==> src/rtl/sprite_table_writer.sv <==
// sprite_table_writer
//
// Producer side of the PPU sprite-table update interface. Game logic writes
// sprite records and viewport offsets into shadow registers through a
// valid/ready handshake. At the start of each vertical sync pulse, if anything
// was written since the last commit, the shadow contents are copied to the
// live outputs. `update` is then held high for UPDATE_CYCLES clocks so the
// PPU sees it on both an hsync and a vsync cycle.
//
// Ports:
//   clock, reset      system clock, synchronous active-high reset
//   vsync             vertical sync from vga_controller
//   wr_valid/ready    sprite record write handshake (wr_index, wr_x, wr_y,
//                     wr_char, wr_attr)
//   off_valid         viewport offset write (off_x, off_y, static_in); it
//                     shares wr_ready with the sprite write
//   update            commit strobe to the PPU
//   sprites, statics,
//   offset_x/offset_y live tables driven to the PPU
//   frame_done        one-cycle pulse when a commit window ends

module sprite_table_writer #(
  parameter logic VSYNC_ACTIVE  = 1'b0,
  parameter int   UPDATE_CYCLES = 1800,
  parameter int   OFF_MAX_X     = 1024,
  parameter int   OFF_MAX_Y     = 1024
) (
  input  logic        clock,
  input  logic        reset,
  input  logic        vsync,
  input  logic        wr_valid,
  output logic        wr_ready,
  input  logic        wr_index,
  input  logic [8:0]  wr_x,
  input  logic [8:0]  wr_y,
  input  logic [4:0]  wr_char,
  input  logic [1:0]  wr_attr,
  input  logic        off_valid,
  input  logic [11:0] off_x,
  input  logic [11:0] off_y,
  input  logic        static_in,
  output logic        update,
  output logic [57:0] sprites,
  output logic        statics,
  output logic [11:0] offset_x,
  output logic [11:0] offset_y,
  output logic        frame_done
);

  localparam int              CNT_W    = $clog2(UPDATE_CYCLES + 1);
  localparam logic [CNT_W-1:0] CNT_LOAD = CNT_W'(UPDATE_CYCLES - 1);
  localparam logic [11:0]     MAX_X    = 12'(OFF_MAX_X);
  localparam logic [11:0]     MAX_Y    = 12'(OFF_MAX_Y);

  typedef enum logic [1:0] {
    IDLE,
    COMMIT,
    HOLD,
    DONE
  } state_e;

  state_e            state_q, state_d;
  logic              vsync_q;
  logic [CNT_W-1:0]  cnt_q, cnt_d;
  logic              dirty_q, dirty_d;
  logic [27:0]       rec0_q, rec0_d;
  logic [27:0]       rec1_q, rec1_d;
  logic [11:0]       shOffX_q, shOffX_d;
  logic [11:0]       shOffY_q, shOffY_d;
  logic              shStatic_q, shStatic_d;
  logic [57:0]       sprites_q, sprites_d;
  logic              statics_q, statics_d;
  logic [11:0]       offX_q, offX_d;
  logic [11:0]       offY_q, offY_d;

  logic        vsStart;
  logic        spriteAcc;
  logic        offAcc;
  logic [27:0] newRec;

  assign vsStart   = (vsync == VSYNC_ACTIVE) && (vsync_q != VSYNC_ACTIVE);
  assign wr_ready  = (state_q == IDLE) || (state_q == DONE);
  assign update    = (state_q == HOLD);
  assign frame_done = (state_q == DONE);
  assign spriteAcc = wr_valid && wr_ready;
  assign offAcc    = off_valid && wr_ready;
  assign newRec    = {wr_x, wr_y, wr_attr, 3'b000, wr_char};

  assign sprites  = sprites_q;
  assign statics  = statics_q;
  assign offset_x = offX_q;
  assign offset_y = offY_q;

  // Next-state logic. The live registers are loaded on the edge that enters
  // COMMIT, so they are already stable for the whole COMMIT cycle and lead
  // `update` by exactly one clock. Shadow writes are evaluated after the FSM
  // so that a write accepted in the same cycle as vs_start keeps dirty set
  // and lands in the following frame.
  always_comb begin
    state_d    = state_q;
    cnt_d      = cnt_q;
    dirty_d    = dirty_q;
    rec0_d     = rec0_q;
    rec1_d     = rec1_q;
    shOffX_d   = shOffX_q;
    shOffY_d   = shOffY_q;
    shStatic_d = shStatic_q;
    sprites_d  = sprites_q;
    statics_d  = statics_q;
    offX_d     = offX_q;
    offY_d     = offY_q;

    unique case (state_q)
      IDLE: begin
        if (vsStart && dirty_q) begin
          state_d   = COMMIT;
          sprites_d = {rec0_q[25:0], 4'b0000, rec1_q};
          statics_d = shStatic_q;
          offX_d    = shOffX_q;
          offY_d    = shOffY_q;
          dirty_d   = 1'b0;
        end
      end
      COMMIT: begin
        cnt_d   = CNT_LOAD;
        state_d = HOLD;
      end
      HOLD: begin
        if (cnt_q == '0) begin
          state_d = DONE;
        end else begin
          cnt_d = cnt_q - 1'b1;
        end
      end
      DONE: begin
        state_d = IDLE;
      end
      default: begin
        state_d = IDLE;
      end
    endcase

    if (spriteAcc) begin
      if (wr_index) begin
        rec1_d = newRec;
      end else begin
        rec0_d = newRec;
      end
    end

    if (offAcc) begin
      shOffX_d   = (off_x > MAX_X) ? MAX_X : off_x;
      shOffY_d   = (off_y > MAX_Y) ? MAX_Y : off_y;
      shStatic_d = static_in;
    end

    if (spriteAcc || offAcc) begin
      dirty_d = 1'b1;
    end
  end

  // The edge register resets to the inactive level so a sync pulse already
  // in progress when reset releases is still detected as a fresh start.
  always_ff @(posedge clock) begin
    if (reset) begin
      state_q    <= IDLE;
      vsync_q    <= ~VSYNC_ACTIVE;
      cnt_q      <= '0;
      dirty_q    <= 1'b0;
      rec0_q     <= '0;
      rec1_q     <= '0;
      shOffX_q   <= '0;
      shOffY_q   <= '0;
      shStatic_q <= 1'b0;
      sprites_q  <= '0;
      statics_q  <= 1'b0;
      offX_q     <= '0;
      offY_q     <= '0;
    end else begin
      state_q    <= state_d;
      vsync_q    <= vsync;
      cnt_q      <= cnt_d;
      dirty_q    <= dirty_d;
      rec0_q     <= rec0_d;
      rec1_q     <= rec1_d;
      shOffX_q   <= shOffX_d;
      shOffY_q   <= shOffY_d;
      shStatic_q <= shStatic_d;
      sprites_q  <= sprites_d;
      statics_q  <= statics_d;
      offX_q     <= offX_d;
      offY_q     <= offY_d;
    end
  end

endmodule

==> config.mk <==
export PLATFORM = ihp-sg13g2
export DESIGN_NAME = sprite_table_writer
export DESIGN_NICKNAME = d
export VERILOG_FILES = /design/src/rtl/sprite_table_writer.sv
export SDC_FILE = /design/constraint.sdc
export NUM_CORES = 1
export LEC_CHECK = 0
export BUFFER_PORTS_ARGS = -buffer_cell sg13g2_buf_4
export CAP_MARGIN = 30
export CORE_MARGIN = 22
export CORE_UTILIZATION = 55
export CTS_CLUSTER_SIZE = 4
export DETAILED_ROUTE_END_ITERATION = 16
export GPL_TIMING_DRIVEN = 0
export PLACE_DENSITY = 0.82
export SETUP_SLACK_MARGIN = 0.15
export SLEW_MARGIN = 10
export SYNTH_ARGS = -nofsm -noshare
export SYNTH_HDL_FRONTEND = slang
export SYNTH_SLANG_ARGS = --single-unit
==> constraint.sdc <==
create_clock -name clock -period 1.4 [get_ports clock]
set_input_delay 0.14 -clock clock [delete_from_list [all_inputs] [get_ports clock]]
set_output_delay 0.14 -clock clock [all_outputs]
set_load 0.02 [all_outputs]
==> results.yml, run 1 <==
outcome:
  outcome: "complete, but fails checks"
  violations: "fanout limit"
sta:
  rsz0062_at_grt: "yes"
  tightestPinTransition_ns: 0.276
  fanout_violations: 1
  setup_viol: 0
  fmax_mhz: 812
  finalCritPeriodShare: 0.879
  min_period_ns: 1.23
  setup_tns_ns: 0
  slew_headroom: 0.890
  slew_violations: 0
  finalHoldViolCount: 0
  clock-skew-final_ns: 0.0109
yosys:
  synth_flop_cell: "dfrbpq_1"
  synth_most_common_cell: "nand2_1"
  synth_top_cell_by_area: "dfrbpq_1"
  synth_top_area_frac: 0.595
  synth_mux_area_frac: 0.00140
  ys_warn_count: 1
  syn_inst: 749
  synthTopCellsByCount: "nand2_1, dfrbpq_1, a21oi_1"
  synth_comb_area_leader: "simple AND/OR/NAND/NOR gates"
  synth_simple_gate_area_frac: 0.209
  avgSynthCellArea_um2: 17.3
  synth_xor_xnor_area_share: 0.00112
  synth_compound_area_frac: 0.115
  synth_area_um2: 12900
  ys_types: 33
  synthTopCellsByArea: "dfrbpq_1, nand2_1, a21oi_1"
  yosysSeqAreaShare: 0.595
  ys_ff_latch: 157
global_routing:
  antenna_found_initial: 0
  grt_pass1_vias: 6761
  grt_overflow_total: 0
  grt_use_metal3: 0.157
  grt_first_pass_wirelength_um: 48500
  grt_start_max_net_pins: 17
  busiest_layer: "Metal2"
  grt_usage: 0.111
  metal2_usage: 0.297
  grtUsagemetal4: 0.00540
power_and_ir_drop:
  leakage_nw: 433
  vdd_ir_drop_max_mv: 23.1
  powerDensity_nw_per_um2: 668
setup_path:
  worst_ep_required_time_ns: 1.63
  cp-start-kind: "flop"
  reg2reg_from: "state_q[0]"
  cp_max_fo: 8
  crit_arrival_ns: 1.47
  cp-startpoint: "state_q[0]"
  worstSetupPathType: "flop to flop"
  end_kind: "flop"
clock_network:
  cts_buffer_depth: 3
  cts_max_level: 5
  cts_tree: "done"
  root_buffer: "buf_8"
  numClockSinks: 157
  clkTransAtPathRegs_ns: 0.03
  worstSkewPairLatency_ns: 0.37
  cts_inserted_buffers: 49
final_layout:
  syn_to_final_growth_pct: 48.3
  fillers: 801
  multiInputGateArea_um2: 4300
  drive_gt1_frac: 0.225
  seq_area_um2: 7690
  layout.nets: 1264
  final_area_um2: 19200
  diodes: 0
floorplan:
  io_pins: 142
  taps: 0
  fp.dieW_um: 197
  dieArea_um2: 38900
  initial_utilization: 0.558
  num_rows: 40
  die_y_um: 197
  core_area_um2: 23200
route:
  post-route-drc-count: 0
  detail-route-antenna-nets: 0
  vias: 6678
  first_pass_iters: 5
  wl_per_cell_um: 27.0
  drt-vias-per-instance: 5.52
  totalWireLength_um: 32700
  drt_iter0_drc: 467
place:
  dpl_cell_area_um2: 16400
  portBuffers: 128
  place.gp.congestion: 0.566
  place_hpwl_um: 22600
run:
  cap_violations: 0
worst_hold_path:
  hold_class: "input port to flop"
  hp-start: "wr_valid"
worst max-delay path: stages (launching register included):
cell	delay (ns)
dfrbpq_2	0.19
buf_8	0.08
xnor2_1	0.09
buf_4	0.12
buf_16	0.08
and2_1	0.10
buf_8	0.10
buf_16	0.08
buf_16	0.07
nand3_1	0.11
a21oi_2	0.09
kinds of logic after synthesis:
family | after synthesis
other cells | 2
compound gates | 160
flops | 157
buf+inv | 81
simple gates | 347
mux | 1
xor+xnor | 1
stage by stage:
stage	utilization	power [mW]	cells	setup WS [ns]	hold WS, ns
final	0.828	12.8	1209	0.169	0.0219
after global routing	0.828	13.2	1209	0.0656	0.0195
after CTS	0.812	12.6	1197	0.144	0.00768
after detailed placement	0.707	7.62	1095	-0.114	0.283
after global placement	0.691	7.53	1044	0.282	0.277
after floorplan	-	7.22	916	0.407	0.246
sequential cells by signal, indices dropped and copies added, names as in the netlist:
register	flops
cnt_q	11
dirty_q	1
offset_x	11
offset_y	11
rec0_q	23
rec1_q	25
shOffX_q	11
shOffY_q	11
shStatic_q	1
sprites	48
state_q	2
statics	1
vsync_q	1
path summary, 6_finish.rpt:
kind,to,cells after the start,slack (ns)
max reg2reg,shOffY_q[7],10,0.17
min,dirty_q,3,0.02
max,shOffY_q[7],10,0.17
min reg2reg,shOffY_q[6],2,0.29
placed cells by master (no fill, tap or decap), types with 2 or more instances in the layout:
| cell type | netlist | routed |
|---|---|---|
| buf_4 | 6 | 138 |
| dlygate4sd3_1 | 0 | 47 |
| nor3_1 | 5 | 4 |
| buf_16 | 1 | 22 |
| buf_1 | 32 | 69 |
| or2_1 | 3 | 3 |
| and2_1 | 3 | 3 |
| nand3_1 | 31 | 31 |
| a22oi_1 | 2 | 2 |
| buf_8 | 19 | 57 |
| tielo | 1 | 12 |
| a221oi_1 | 4 | 4 |
| nor2_1 | 15 | 14 |
| dfrbpq_2 | 0 | 2 |
| nor3_2 | 3 | 4 |
| a21oi_2 | 1 | 6 |
| nor4_1 | 5 | 5 |
| nand4_1 | 4 | 4 |
| and3_1 | 2 | 2 |
| tiehi | 1 | 157 |
| nand2_2 | 0 | 9 |
| nand2b_1 | 3 | 3 |
| a21oi_1 | 151 | 146 |
| dfrbpq_1 | 157 | 155 |
| inv_1 | 8 | 11 |
| buf_2 | 15 | 30 |
| nand2_1 | 267 | 258 |
metal layers:
layer   wire length [um]  share of wire
Metal2             17900           0.55
Metal3             12900           0.39
Metal4              1890          0.058
Metal5                 0              0
cell type report:
| type | instances | share of cell area |
|---|---|---|
| clock buffer | 49 | 0.0785 |
| sequential | 157 | 0.401 |
| inverter | 8 | 0.00227 |
| buffer | 73 | 0.0521 |
| multi-input combinational | 509 | 0.224 |
| tie | 169 | 0.0640 |
| timing repair buffer | 241 | 0.177 |
| clock inverter | 3 | 0.000852 |
power by group:
group,switching (mW),internal [mW]
Clock,1.52,3.39
Sequential,0.0882,6.33
Combinational,0.736,0.738
timing repair:
action	in CTS	in global routing
hold endpoints to repair	70	0
pin swaps	9	18
hold buffers	47	0
setup endpoints to repair	121	120
resized for setup	36	41
gates cloned	0	0
setup buffers	3	12
Power figures use the tool's default switching activity.
==> run 2: changes to the inputs <==
PLACE_DENSITY = 0.88   (was 0.82)
==> run 2 against run 1 <==
Against the previous run: the run still ends with fanout limit unresolved; routed wire length increased by 4.2%; register-to-register slack got worse by 0.07 ns; combinational power up 4%; non-clock buffer count did not move; utilization increased by 0.44 points; global-route usage about the same; die area did not move; design area grew 0.53%; critical endpoint is now shOffX_q[8]; largest power group unchanged; highest routed layer unchanged.
==> results.yml, run 2 (synthesis gave the netlist of run 1 again) <==
outcome:
  violations: "fanout limit"
  outcome: "complete, but fails checks"
sta:
  rsz0062_at_grt: "yes"
  slew_headroom: 0.856
  fmax_mhz: 767
  min_period_ns: 1.30
  finalCritPeriodShare: 0.932
  setup_viol: 0
  tightestPinTransition_ns: 0.360
  setup_tns_ns: 0
  fanout_violations: 1
  finalHoldViolCount: 0
  clock-skew-final_ns: 0.00723
  slew_violations: 0
final_layout:
  syn_to_final_growth_pct: 49.1
  final_common_cell: "nand2_1"
  layout.nets: 1264
  mostFrequentLayoutCells: "nand2_1, tiehi, dfrbpq_1"
  final_area_um2: 19300
  fillers: 794
  drive_gt1_frac: 0.235
  largest_reg_flops: 48
  diodes: 0
clock_network:
  cts_buffer_depth: 3
  clkTransAtPathRegs_ns: 0.03
  cts_max_level: 5
  worstSkewPairLatency_ns: 0.37
  cts_tree: "done"
  numClockSinks: 157
  cts_inserted_buffers: 49
  root_buffer: "buf_8"
route:
  detail-route-antenna-nets: 0
  totalWireLength_um: 34100
  drt_iter0_drc: 607
  first_pass_iters: 5
  vias: 6770
  wl_per_cell_um: 28.2
  post-route-drc-count: 0
  drt-vias-per-instance: 5.60
power_and_ir_drop:
  powerDensity_nw_per_um2: 668
  power_frac_seq: 0.499
  p_int_mw: 10.5
  combPwrFrac: 0.119
  clock_power_share: 0.382
  vdd_ir_drop_max_mv: 8.98
  leakage_nw: 428
  p_sw_frac: 0.185
  p_sw_mw: 2.38
floorplan:
  initial_utilization: 0.558
  dieArea_um2: 38900
  io_pins: 142
  core_area_um2: 23200
  num_rows: 40
  die_y_um: 197
  taps: 0
  fp.dieW_um: 197
global_routing:
  antenna_found_initial: 0
  grt_start_max_net_pins: 17
  grt_pass1_vias: 6783
  grt_usage: 0.111
  grt_first_pass_wirelength_um: 48400
  grt_overflow_total: 0
place:
  portBuffers: 128
  place_hpwl_um: 23300
  place.gp.congestion: 0.566
  dpl_cell_area_um2: 16400
setup_path:
  rrSetupSlack_ns: 0.1
  cp-start-kind: "flop"
  worst_ep_required_time_ns: 1.63
  timing.rr.end: "shOffX_q[8]"
  reg2reg_from: "state_q[0]"
  reg2regPathDepth: 10
  cp-startpoint: "state_q[0]"
  cp_max_fo: 8
  endpoint: "shOffX_q[8]"
  end_kind: "flop"
  crit_arrival_ns: 1.53
  worstSetupPathType: "flop to flop"
worst_hold_path:
  hold_class: "input port to flop"
  hp-start: "wr_valid"
run:
  cap_violations: 0
## run 2: cell count changes in the layout (fill, tap and decap cells not counted)
cell,before,now
dfrbpq_1,155,156
nand2_2,9,15
a21oi_2,6,14
buf_2,30,25
nor3_2,4,3
buf_4,138,141
buf_8,57,59
nor3_1,4,5
dfrbpq_2,2,1
a21oi_1,146,138
nand2_1,258,252
## run 2: layout make-up
cell class	instances	area, um2	share of cell area
plain buffers	73	1010	0.0525
clock buffers	49	1500	0.0781
clock inverters	3	16.3	0.000848
inverters	8	43.5	0.00226
multi-input cells	509	4360	0.226
flip-flops and latches	157	7690	0.399
tie cells	169	1230	0.0637
repair buffers	241	3410	0.177
## run 2: worst min-delay path by stage
stage | end | slack (ns) | cells after the start
after global routing | dirty_q | 0.02 | 3
final | dirty_q | 0.02 | 3
after CTS | dirty_q | 0.0004 | 3
after floorplan | rec0_q[0] | 0.25 | 2
after detailed placement | offset_x[1] | 0.29 | 2
after global placement | offset_x[7] | 0.28 | 2
## run 2: power groups by stage
stage | sequential, mW | combinational, mW | clock, mW
finish | 6.42 | 1.53 | 4.91
floorplan | 6.46 | 0.767 | 0
detailed placement | 6.47 | 1.17 | 0
global route | 6.43 | 1.63 | 5.15
global placement | 6.46 | 1.07 | 0
CTS | 6.42 | 1.32 | 4.92
## run 2: critical path: stages (launching register included)
cell	delay [ns]
dfrbpq_1	0.18
buf_8	0.08
xnor2_1	0.11
buf_4	0.14
buf_16	0.08
and2_1	0.10
buf_8	0.10
buf_16	0.08
buf_16	0.07
nand3_1	0.11
a21oi_1	0.12
## run 2: through the flow
step	cells	setup WS (ns)	total power [mW]	hold WS, ns	utilization
after floorplan	916	0.407	7.22	0.246	-
after global placement	1044	0.312	7.53	0.277	0.691
after detailed placement	1095	-0.0876	7.63	0.285	0.707
after CTS	1197	0.152	12.7	0.000371	0.811
after global routing	1209	0.0443	13.2	0.0171	0.832
final	1209	0.0957	12.9	0.0203	0.832
## run 2: per-layer routing
| metal | GRT usage | wire, um |
|---|---|---|
| Metal3 | 0.160 | 13500 |
| Metal2 | 0.296 | 18400 |
| Metal5 | 0 | 0 |
| Metal4 | 0.00425 | 2190 |
## run 2: timing repair
item | 4_1_cts | 5_1_grt
pin swaps | 7 | 18
setup buffers | 3 | 12
endpoints found under the hold margin | 70 | 0
hold buffers | 47 | 0
endpoints found under the setup margin | 118 | 128
resized for setup | 31 | 60
==> run 3: changes to the inputs <==
BUFFER_PORTS_ARGS = -buffer_cell sg13g2_buf_2   (was -buffer_cell sg13g2_buf_4)
==> run 3 against run 2 <==
Against the previous run: the flow still finishes with violations (fanout limit); critical path depth unchanged; non-clock buffer count decreased by 3; maximum frequency increased by 6.7%; global-route usage decreased by 0.073 points; clock power about the same; sequential share of layout area increased by 2.0 points; via count decreased by 1.6%; power decreased by 0.94%; critical endpoint is now sprites[52]; largest power group unchanged; highest routed layer is now Metal5.
==> results.yml, run 3 (synthesis gave the netlist of run 1 again) <==
sta:
  rsz0062_at_grt: "yes"
  tightestPinTransition_ns: 0.299
  finalCritPeriodShare: 0.873
  fin_hold_ws_ns: 0.0511
  slew_headroom: 0.881
  fin_ws_ns: 0.178
  finalHoldViolCount: 0
  min_period_ns: 1.22
  slew_violations: 0
  setup_tns_ns: 0
  fanout_violations: 1
  setup_viol: 0
  fmax_mhz: 818
  clock-skew-final_ns: 0.00610
floorplan:
  initial_utilization: 0.558
  io_pins: 142
  num_rows: 40
  taps: 0
  die_y_um: 197
  dieArea_um2: 38900
  fp.dieW_um: 197
  core_area_um2: 23200
worst_hold_path:
  hold_class: "input port to flop"
  hp-start: "wr_valid"
  holdPathStages: 3
  holdPathEnd: "dirty_q"
final_layout:
  mostFrequentLayoutCells: "nand2_1, buf_2, tiehi"
  fillers: 884
  final_common_cell: "nand2_1"
  drive_gt1_frac: 0.231
  final_area_um2: 18400
  largest_reg_flops: 48
  diodes: 0
  layout.nets: 1261
  syn_to_final_growth_pct: 42.2
global_routing:
  grt_overflow_total: 0
  antenna_found_initial: 0
  grt_usage: 0.110
  grt_pass1_vias: 6661
  grt_start_max_net_pins: 17
  metal2_usage: 0.292
  grt_first_pass_wirelength_um: 48000
  busiest_layer: "Metal2"
  grt_use_metal3: 0.157
  grtUsagemetal4: 0.00827
clock_network:
  root_buffer: "buf_8"
  cts_buffer_depth: 3
  cts_inserted_buffers: 49
  cts_max_level: 5
  numClockSinks: 157
  worstSkewPairLatency_ns: 0.37
  cts_tree: "done"
  clkTransAtPathRegs_ns: 0.03
route:
  drt-vias-per-instance: 5.52
  drt_iter0_drc: 492
  detail-route-antenna-nets: 0
  vias: 6660
  post-route-drc-count: 0
  totalWireLength_um: 32500
  wl_per_cell_um: 27.0
  first_pass_iters: 4
setup_path:
  cp.buffers_inverters: 6
  reg2reg_from: "state_q[1]"
  rrSetupSlack_ns: 0.19
  worstSetupPathType: "input port to flop"
  cp_slowest_cell: "dlygate4sd3_1"
  reg2regPathDepth: 10
  worst_ep_required_time_ns: 1.63
  cp-start-kind: "input port"
  cp_max_fo: 8
  crit_arrival_ns: 1.45
  end_kind: "flop"
  crit_path_cell_trace: "dlygate4sd3_1, buf_2, nand3b_1, nand2b_1, buf_2, buf_4, buf_2, buf_4, nand2_1, a21oi_1"
  crit_family: "buffers and inverters"
  cpMostUsedCell: "buf_2"
  cp_slowest_stage_delay_ns: 0.37
  timing.rr.end: "shOffY_q[4]"
place:
  portBuffers: 128
  place_hpwl_um: 22700
  place.gp.congestion: 0.566
  place_ws_ns: -0.0978
  dpl_cell_area_um2: 15700
power_and_ir_drop:
  leakage_nw: 456
  vdd_ir_drop_max_mv: 17.7
  powerDensity_nw_per_um2: 694
  power.total_mw: 12.7
run:
  cap_violations: 0
outcome:
  violations: "fanout limit"
  outcome: "complete, but fails checks"
==> run 3: cell count changes in the layout (fill, tap and decap cells not counted) <==
cell      previous run  this run
buf_4              141        13
dfrbpq_2             1         2
buf_16              22        18
a21oi_1            138       143
buf_2               25       159
nand2_2             15        12
a21oi_2             14         9
buf_1               69        64
nand2_1            252       255
dfrbpq_1           156       155
==> run 3: timing repair <==
action                                  in CTS  in global routing
endpoints found under the setup margin     126                123
pin swaps                                    7                  9
hold endpoints to repair                    70                  0
hold buffers                                47                  0
resized for setup                           41                 37
setup buffers                                4                  8
==> run 3: worst max-delay path by stage <==
stage                        endpoint  cells after the start  startpoint  slack, ns
after detailed placement    rec1_q[1]                     10  state_q[1]       -0.1
after global placement      rec1_q[3]                      8  state_q[0]       0.32
after CTS                 shOffX_q[6]                     10  state_q[1]       0.15
after global routing      shOffY_q[9]                     10  state_q[1]       0.14
final                     sprites[52]                     10       vsync       0.18
after floorplan           shOffX_q[0]                      8  state_q[1]       0.41
==> run 3: per-layer routing <==
metal / routed length, um / part of all wire / vias up
Metal3: 13100 / 0.40 / 307
Metal5: 4 / 0.00012 / -
Metal1: - / - / 3333
Metal2: 17100 / 0.53 / 3018
Metal4: 2270 / 0.070 / 2
==> run 3: cell type report <==
| cell class | count | area [um2] | share of cell area |
|---|---|---|---|
| clock buffers | 49 | 1500 | 0.0819 |
| flip-flops and latches | 157 | 7690 | 0.419 |
| plain buffers | 73 | 949 | 0.0517 |
| repair buffers | 238 | 2620 | 0.143 |
| clock inverters | 3 | 16.3 | 0.000889 |
| tie cells | 169 | 1230 | 0.0668 |
| multi-input cells | 509 | 4320 | 0.235 |
| inverters | 8 | 43.5 | 0.00237 |
==> run 3: worst register-to-register path: cells and delay by family (launching register included) <==
family,cells,stage delay (ns)
buf+inv,6,0.52
simple gates,2,0.20
flops,1,0.19
compound gates,1,0.10
xor+xnor,1,0.09
==> run 3: metrics by stage <==
stage / cells / utilization
global route: 1206 / 0.793
floorplan: 916 / -
CTS: 1198 / 0.782
global placement: 1044 / 0.661
detailed placement: 1095 / 0.677
finish: 1206 / 0.793
==> run 3: power breakdown <==
part	internal (mW)	total (mW)	switching (mW)
registers	6.33	6.42	0.0853
clock network	3.39	4.90	1.51
logic	0.675	1.42	0.748
